## config.mk

```make
export PLATFORM = ihp-sg13g2
export DESIGN_NAME = deco_pulse_flat
export DESIGN_NICKNAME = d
export VERILOG_FILES = /design/src/rtl/deco_pulse_if.sv /design/src/rtl/deco_pulse.sv /design/src/flat_wrapper.sv
export SDC_FILE = /design/constraint.sdc
export NUM_CORES = 1
export LEC_CHECK = 0
export BUFFER_PORTS_ARGS = -buffer_cell sg13g2_buf_2
export CORE_MARGIN = 17
export CORE_UTILIZATION = 35
export DETAILED_ROUTE_END_ITERATION = 7
export PLACE_DENSITY_LB_ADDON = 0.15
export SYNTH_ARGS = -nofsm -noshare
export SYNTH_HDL_FRONTEND = slang
export SYNTH_SLANG_ARGS = --single-unit
```

## constraint.sdc

```tcl
create_clock -name clk -period 2.3 [get_ports clk]
set_clock_uncertainty 0.2 [all_clocks]
set_input_delay 0.46 -clock clk [delete_from_list [all_inputs] [get_ports clk]]
set_output_delay 0.46 -clock clk [all_outputs]
set_load 0.02 [all_outputs]
```

## src/rtl/deco_pulse_if.sv

```systemverilog
// deco_pulse_if: code push handshake and one-hot strobe bus for deco_pulse.
interface deco_pulse_if #(
    parameter int FIFO_DEPTH = 4
);
    localparam int LW = $clog2(FIFO_DEPTH) + 1;
    logic          En;
    logic          in_valid;
    logic [2:0]    in_code;
    logic          in_ready;
    logic [7:0]    o;
    logic          o_valid;
    logic          busy;
    logic [LW-1:0] level;
    modport master (
        output En, in_valid, in_code,
        input  in_ready, o, o_valid, busy, level
    );
    modport slave (
        input  En, in_valid, in_code,
        output in_ready, o, o_valid, busy, level
    );
endinterface

```

## src/rtl/deco_pulse.sv

```systemverilog
// deco_pulse: queued 3-to-8 one-hot decoder holding each strobe PULSE_LEN cycles.
// Define DECO_GAP_EN to insert one all-zero cycle between consecutive strobes.
module deco_pulse #(
    parameter int PULSE_LEN  = 2,
    parameter int FIFO_DEPTH = 4
) (
    input logic         clk,
    input logic         rst,
    deco_pulse_if.slave bus
);
    localparam int AW = $clog2(FIFO_DEPTH);
`ifdef DECO_GAP_EN
    typedef enum logic [1:0] {IDLE, DRIVE, GAP} state_t;
`else
    typedef enum logic {IDLE, DRIVE} state_t;
`endif
    state_t      state;
    logic [3:0]  cnt;
    logic [7:0]  o_q;
    logic [2:0]  mem [FIFO_DEPTH];
    logic [AW:0] wr_ptr, rd_ptr, level;
    logic        empty, full, push, load;
    assign level = wr_ptr - rd_ptr;
    assign empty = level == '0;
    assign full  = level == (AW+1)'(FIFO_DEPTH);
    assign push  = bus.in_valid && !full;
    // a pop happens whenever the FSM is ready for a new strobe and En allows progress
`ifdef DECO_GAP_EN
    assign load = bus.En && !empty && state != DRIVE;
`else
    assign load = bus.En && !empty && (state == IDLE || cnt == 4'd0);
`endif
    always_ff @(posedge clk) begin
        if (rst) begin
            state  <= IDLE;
            cnt    <= 4'd0;
            o_q    <= 8'h00;
            wr_ptr <= '0;
            rd_ptr <= '0;
        end else begin
            if (push) begin
                mem[wr_ptr[AW-1:0]] <= bus.in_code;
                wr_ptr              <= wr_ptr + (AW+1)'(1);
            end
            if (load) begin
                rd_ptr <= rd_ptr + (AW+1)'(1);
                o_q    <= 8'b1 << mem[rd_ptr[AW-1:0]];
                cnt    <= 4'(PULSE_LEN - 1);
                state  <= DRIVE;
            end else if (bus.En) begin
                if (state == DRIVE) begin
                    if (cnt != 4'd0) begin
                        cnt <= cnt - 4'd1;
                    end else begin
                        o_q <= 8'h00;
`ifdef DECO_GAP_EN
                        state <= GAP;
`else
                        state <= IDLE;
`endif
                    end
                end
`ifdef DECO_GAP_EN
                else if (state == GAP) begin
                    state <= IDLE;
                end
`endif
            end
        end
    end
    assign bus.in_ready = !full;
    assign bus.o        = bus.En ? o_q : 8'h00;
    assign bus.o_valid  = |bus.o;
    assign bus.busy     = state != IDLE || !empty;
    assign bus.level    = level;
endmodule

```

## src/flat_wrapper.sv

```systemverilog
// flat-port wrapper written by rule: the top's interface ports become plain ports
module deco_pulse_flat 
#(
    parameter int PULSE_LEN  = 2,
    parameter int FIFO_DEPTH = 4
)
  (clk, rst, bus_En, bus_in_valid, bus_in_code, bus_in_ready, bus_o, bus_o_valid, bus_busy, bus_level);
  deco_pulse_if #(.FIFO_DEPTH(FIFO_DEPTH)) bus_i ();
  input logic clk;
  input logic rst;
  input wire logic [$bits(bus_i.En)-1:0] bus_En;
  input wire logic [$bits(bus_i.in_valid)-1:0] bus_in_valid;
  input wire logic [$bits(bus_i.in_code)-1:0] bus_in_code;
  output wire logic [$bits(bus_i.in_ready)-1:0] bus_in_ready;
  output wire logic [$bits(bus_i.o)-1:0] bus_o;
  output wire logic [$bits(bus_i.o_valid)-1:0] bus_o_valid;
  output wire logic [$bits(bus_i.busy)-1:0] bus_busy;
  output wire logic [$bits(bus_i.level)-1:0] bus_level;
  assign bus_i.En = bus_En;
  assign bus_i.in_valid = bus_in_valid;
  assign bus_i.in_code = bus_in_code;
  assign bus_in_ready = bus_i.in_ready;
  assign bus_o = bus_i.o;
  assign bus_o_valid = bus_i.o_valid;
  assign bus_busy = bus_i.busy;
  assign bus_level = bus_i.level;
  deco_pulse #(.PULSE_LEN(PULSE_LEN), .FIFO_DEPTH(FIFO_DEPTH)) u_core (.clk(clk), .rst(rst), .bus(bus_i));
endmodule
```

==> metrics, run 1 <==
status completed; Routed Wire Length 4960 um; worst-case headroom to the max-slew limit 0.812; GP Congestion 0.474; CP Class reg -> out; slowest cell delay on critical path 0.27 ns; largest net degree at the start of global routing 9; min-delay src u_core.cnt[3]; pre-CTS WS 0.476 ns; share of cells above drive strength 1 0.155; CTS Root Cell buf_4; Final Hold Viols 0; overflow left after global routing 0; DRT antenna net count 0; #FFs+latches synth 33; critical path cell sequence xnor2_1 -> inv_2 -> nor3_2 -> inv_2 -> buf_2; via count 1290; Clock Latency Late Sink 0.23 ns; htree depth 3; syn_area_per_cell 18.3 um2; Initial Utilization 0.366; Site Rows 24; fmax 0.541 GHz; critical path's top delay family buffers and inverters; initial antenna violation count 0; Logic pwr share 0.144; critical path peak fanout 7; Reg clk slew, reported paths 0.04 ns; Pint 1.13 mW; first-pass GRT wire length 7890 um; Startpoint Class register; core box area 8490 um2; CP Capture Type output pin; max-fanout violation count 0; RSZ-0062 raised after global routing false; busiest layer in global routing Metal2; die width 128 um; port bufs 20; post-synthesis cell area 3110 um2; cts hold-fix bufs 0; TritonCTS clock tree done; Synth Flop Type dfrbpq_1; hold crit path type reg -> reg; leakage 307 nW; fin nets 240; n_diodes 0; fin. max-slew vios 0; vias in the first global route 1375; Psw 0.293 mW; Post-Synthesis Cells 170; WP data arrival 1.19 ns; GR Layer Usage Metal2 0.111; Num Clock Sinks 33; worst-margin pin slew 0.470 ns; DR vias/cell 5.42; synth unique cells 27; Metal4 Track Usage GR 0; Metal3 Use GR 0.0755; DRT iter0 DRCs 66; Clk pwr share 0.214; GRT Total Usage 0.0455; worst r2r src u_core.wr_ptr[0]; Syn. warnings 1; Setup TNS Final 0 ns; drt drc 0; Final period util 0.804; CTS Buffer Depth 2; Max IR drop VDD 0.00190 V; WP buf/inv 3; post-cts sizing count 0; CP required 1.64 ns; crit path from u_core.wr_ptr[0]; Filler cells 549; num tapcells 0; DRT Pass-1 Iters 4; CP most frequent cell inv_2; Seq pwr share 0.642; fin worst setup slack 0.451 ns; Worst path slowest cell nor3_2; Switching Fraction 0.206; fin crit period 1.85 ns; Post-CTS Setup Bufs 0; DIE AREA 16500 um2; sequential-to-total area share from yosys stat 0.520; WL per Instance 20.8 um; Die Y 128 um; total CTS buffers 9; Max Cap Violations 0; HPWL Detailed 3780 um; IO Count 21; setup violators final 0; PwrDens 385 nW/um2; Area Growth Syn to Fin 18.6%; most frequent cells in the layout dfrbpq_1, tiehi, inv_1, nor2_1, buf_2
-- final cells by class --
class,instances,area (um2),share of cell area
Timing Repair Buffer,25,218,0.0590
Inverter,16,90.7,0.0246
Clock buffer,9,131,0.0354
Tie cell,33,240,0.0649
Clock inverter,7,38.1,0.0103
Multi-Input combinational cell,115,1360,0.367
Sequential cell,33,1620,0.438
-- synthesized netlist by cell type (2+ instances only) --
master	count	area share
xnor2_1	6	0.028
nor2_1	21	0.049
dfrbpq_1	33	0.52
nor2b_1	6	0.018
nand2_1	5	0.012
buf_2	2	0.0058
and2_1	3	0.0088
nand3_1	5	0.015
mux4_1	3	0.037
nor4_1	3	0.011
o21ai_1	13	0.038
nor4_2	3	0.021
inv_1	14	0.025
nand4_1	10	0.035
xor2_1	2	0.0093
buf_1	3	0.0070
a21oi_1	7	0.020
a21o_1	3	0.012
mux2_1	14	0.082
nor3_1	6	0.018
inv_2	2	0.0047
-- worst register-to-register path: stages (launching register included) --
cell	delay (ns)
dfrbpq_1	0.26
xnor2_1	0.16
inv_2	0.08
nor4_1	0.21
o21ai_1	0.31
o21ai_1	0.15
-- through the flow --
| stage | area [um2] | util | power [mW] | hold WS [ns] | cells |
|---|---|---|---|---|---|
| 2_1_floorplan | 3340 | - | 1.07 | 0.0659 | 202 |
| 6_report | 3690 | 0.434 | 1.42 | 0.0991 | 238 |
| 5_1_grt | 3690 | 0.434 | 1.49 | 0.110 | 238 |
| 4_1_cts | 3690 | 0.434 | 1.43 | 0.102 | 238 |
| 3_3_place_gp | 3520 | 0.415 | 1.12 | 0.0851 | 222 |
| 3_5_place_dp | 3520 | 0.415 | 1.13 | 0.0893 | 222 |
-- flip-flops by register name, indices dropped and copies added (netlist names), named ones only --
name           count
u_core.cnt         4
u_core.mem        12
u_core.o_q         8
u_core.state       1
u_core.rd_ptr      3
u_core.wr_ptr      3
-- worst paths after layout --
path | cells after the start | to | slack (ns)
max | 5 | bus_in_ready | 0.45
min | 2 | u_core.cnt[3] | 0.1
max reg2reg | 5 | u_core.o_q[1] | 0.80
min reg2reg | 2 | u_core.cnt[3] | 0.1
-- metal layers --
layer | share of wire | routed length [um]
Metal5 | 0 | 0
Metal2 | 0.51 | 2540
Metal4 | 0.0032 | 16
Metal3 | 0.48 | 2400
-- kinds of logic after synthesis --
family / share of synthesized area
flops: 0.520
other cells: 0.00233
compound gates: 0.0706
buf+inv: 0.0420
mux: 0.118
xor+xnor: 0.0373
simple gates: 0.209
-- power groups by stage --
stage                     clock network, mW  logic, mW  registers, mW
after global routing                  0.340      0.227          0.919
after CTS                             0.314      0.205          0.912
after global placement                    0      0.204          0.921
after detailed placement                  0      0.204          0.922
after floorplan                           0      0.157          0.909
final                                 0.304      0.204          0.911
No activity file was read; power rests on OpenSTA's default activity.
==> run 2: changes to the inputs <==
- ABC_AREA: default -> 1
- clock period: 2.3 -> 1.9 ns (I/O delays scaled with it)
==> metrics, run 2 <==
status completed; Final Hold Viols 0 (unchanged); Clock Latency Late Sink 0.22 ns (about the same); DIE AREA 17200 um2 (+4.8%); Initial Utilization 0.362 (-0.00466); CTS Root Cell buf_4; placed cell count 290 (+31%); DR vias/cell 5.01 (-7.6%); Synth top area share 0.488 (-0.0319); PwrDens 607 nW/um2 (+58%); Worst path slowest cell dfrbpq_1; Max Cap Violations 0 (unchanged); Finished Layout Cells 307 (+29%); top-count cell post-synth nand2_1; first-pass GRT wire length 9390 um (+19%); top post-synthesis cells by area dfrbpq_1, nand2_1, a21oi_1; drt drc 0 (unchanged); post-cts sizing count 0 (unchanged); Metal4 Track Usage GR 0 (unchanged); fin worst setup slack 0.179 ns (-0.272 ns); Synth top cells by count nand2_1, dfrbpq_1, inv_1; fin nets 309 (+29%); WL per Instance 17.8 um (-14%); Startpoint Class register; critical path peak fanout 6 (-1); worst-case headroom to the max-slew limit 0.878 (+0.0659); CP Class reg -> out; Logic pwr share 0.300 (+0.156); Die Y 131 um (+2.4%); setup violators final 0 (unchanged); GR Layer Usage Metal2 0.120 (+0.00984); fin crit period 1.72 ns; fmax 0.581 GHz; Synth Flop Type dfrbpq_1; #FFs+latches synth 33 (unchanged); DRT iter0 DRCs 42 (-36%); DRT antenna net count 0 (unchanged); Setup TNS Final 0 ns (unchanged); slowest cell delay on critical path 0.26 ns (about the same); CP most frequent cell nand2_1; Pint 1.65 mW (+47%); Seq pwr share 0.549 (-0.093); n_diodes 0 (unchanged); num tapcells 0 (unchanged); CTS Buffer Depth 2 (unchanged); Area Growth Syn to Fin 17.7%; busiest layer in global routing Metal2; HPWL Detailed 4250 um (+13%); core box area 9160 um2 (+7.9%); Max IR drop VDD 0.00578 V (+200%); worst-margin pin slew 0.305 ns (-0.165 ns); IO Count 21 (unchanged); WP data arrival 1.14 ns (-0.05 ns); TritonCTS clock tree done; Switching Fraction 0.303 (+0.0969); die width 131 um (+2.4%); area leader, netlist dfrbpq_1; Routed Wire Length 5470 um (+10%); CP required 1.32 ns (-0.32 ns); Metal3 Use GR 0.0783 (+0.00281); commonest non-fill, non-tap cell in the layout nand2_1; fin. max-slew vios 0 (unchanged); Post-Synthesis Cells 238 (+40%); max-fanout violation count 0 (unchanged); DRT Pass-1 Iters 4 (unchanged); via count 1537 (+19%); total CTS buffers 9 (unchanged); leakage 334 nW (+8.9%); Psw 0.718 mW (+150%); Num Clock Sinks 33 (unchanged); Clk pwr share 0.152 (-0.062); syn_area_per_cell 13.9 um2 (-24%); pre-CTS WS 0.281 ns (-0.195 ns); synth unique cells 20 (-26%); port bufs 20 (unchanged); post-synthesis cell area 3310 um2 (+6.5%); initial antenna violation count 0 (unchanged); vias in the first global route 1631 (+19%); sequential cell area 1620 um2 (unchanged); RSZ-0062 raised after global routing false; critical path cell sequence inv_4 -> nand2_1 -> nand2_1 -> nor2_2 -> nand4_1 -> buf_2; Filler cells 605 (+10%); htree depth 3 (unchanged); Syn. warnings 1 (unchanged); GP Congestion 0.463 (-2.2%); sequential-to-total area share from yosys stat 0.488 (-0.0319); most frequent cells in the layout nand2_1, dfrbpq_1, tiehi; CP Capture Type output pin; Final period util 0.906; GRT Total Usage 0.0484 (+0.00286); multi-input logic area 1490 um2 (+10%); Site Rows 25 (+4.2%); max FFs per register 12 (unchanged); share of cells above drive strength 1 0.143 (-0.0121); hold crit path type reg -> reg; Reg clk slew, reported paths 0.04 ns (about the same); largest net degree at the start of global routing 9 (unchanged); overflow left after global routing 0 (unchanged)
## run 2: changes by cell type after synthesis, sizes merged, moves of 3 or more
cell,delta
o21ai,-8
and2,-3
inv,+9
a21o,-3
nor3,-4
nand4,+4
nor4,-6
nor2,+4
mux2,-14
mux4,-3
nor2b,-6
a21oi,+13
nand3,+5
nand2,+80
## run 2: cells by family (layout without fill, tap and decap cells)
kind of cell | count (synthesis) | after routing | synth area share
AO/OA/AOI/OAI | 25 | 25 | 0.0701
XOR/XNOR | 10 | 10 | 0.0438
buffers and inverters | 31 | 68 | 0.0597
flip-flops | 33 | 33 | 0.488
other | 1 | 33 | 0.00219
AND/OR/NAND/NOR | 138 | 138 | 0.336
## run 2: critical path: cells and delay by family (launching register included)
kind,cells,cell delay (ns)
buffers and inverters,2,0.21
AND/OR/NAND/NOR,4,0.44
flip-flops,1,0.26
## run 2: worst paths after layout
kind	start	to	slack, ns	depth (start not counted)
setup / recovery	u_core.wr_ptr[1]	bus_busy	0.18	6
hold / removal	u_core.cnt[3]	u_core.cnt[3]	0.09	2
setup reg to reg	u_core.wr_ptr[1]	u_core.cnt[3]	0.34	8
hold reg to reg	u_core.cnt[3]	u_core.cnt[3]	0.09	2
## run 2: area by class of cell
cell class,count,share of cell area
repair buffers,27,0.0600
tie cells,33,0.0614
clock buffers,9,0.0335
inverters,25,0.0382
flip-flops and latches,33,0.415
multi-input cells,173,0.383
clock inverters,7,0.00977
## run 2: layer usage
layer	up-vias	wire length (um)
Metal5	-	0
Metal4	0	48
Metal3	8	2520
Metal2	643	2900
Metal1	886	-
## run 2: stage by stage
stage          total power [mW]  instance area [um2]  hold WS [ns]  utilization
2_1_floorplan              1.81                 3550        0.0585            -
3_3_place_gp               2.01                 3720        0.0829        0.406
3_5_place_dp               2.02                 3720        0.0817        0.406
4_1_cts                    2.39                 3890        0.0942        0.425
5_1_grt                    2.55                 3900         0.105        0.426
6_report                   2.37                 3900        0.0877        0.426
## run 2: what timing repair did
action                     CTS  global route
setup endpoints to repair    0             1
hold endpoints to repair     0             0
setup buffers                0             1
hold buffers                 0             0
## run 2: power by group through the flow
| stage | clock (mW) | combinational (mW) | sequential, mW |
|---|---|---|---|
| final | 0.359 | 0.710 | 1.30 |
| after global routing | 0.410 | 0.815 | 1.32 |
| after CTS | 0.379 | 0.710 | 1.30 |
| after detailed placement | 0 | 0.705 | 1.31 |
| after global placement | 0 | 0.699 | 1.31 |
| after floorplan | 0 | 0.531 | 1.28 |
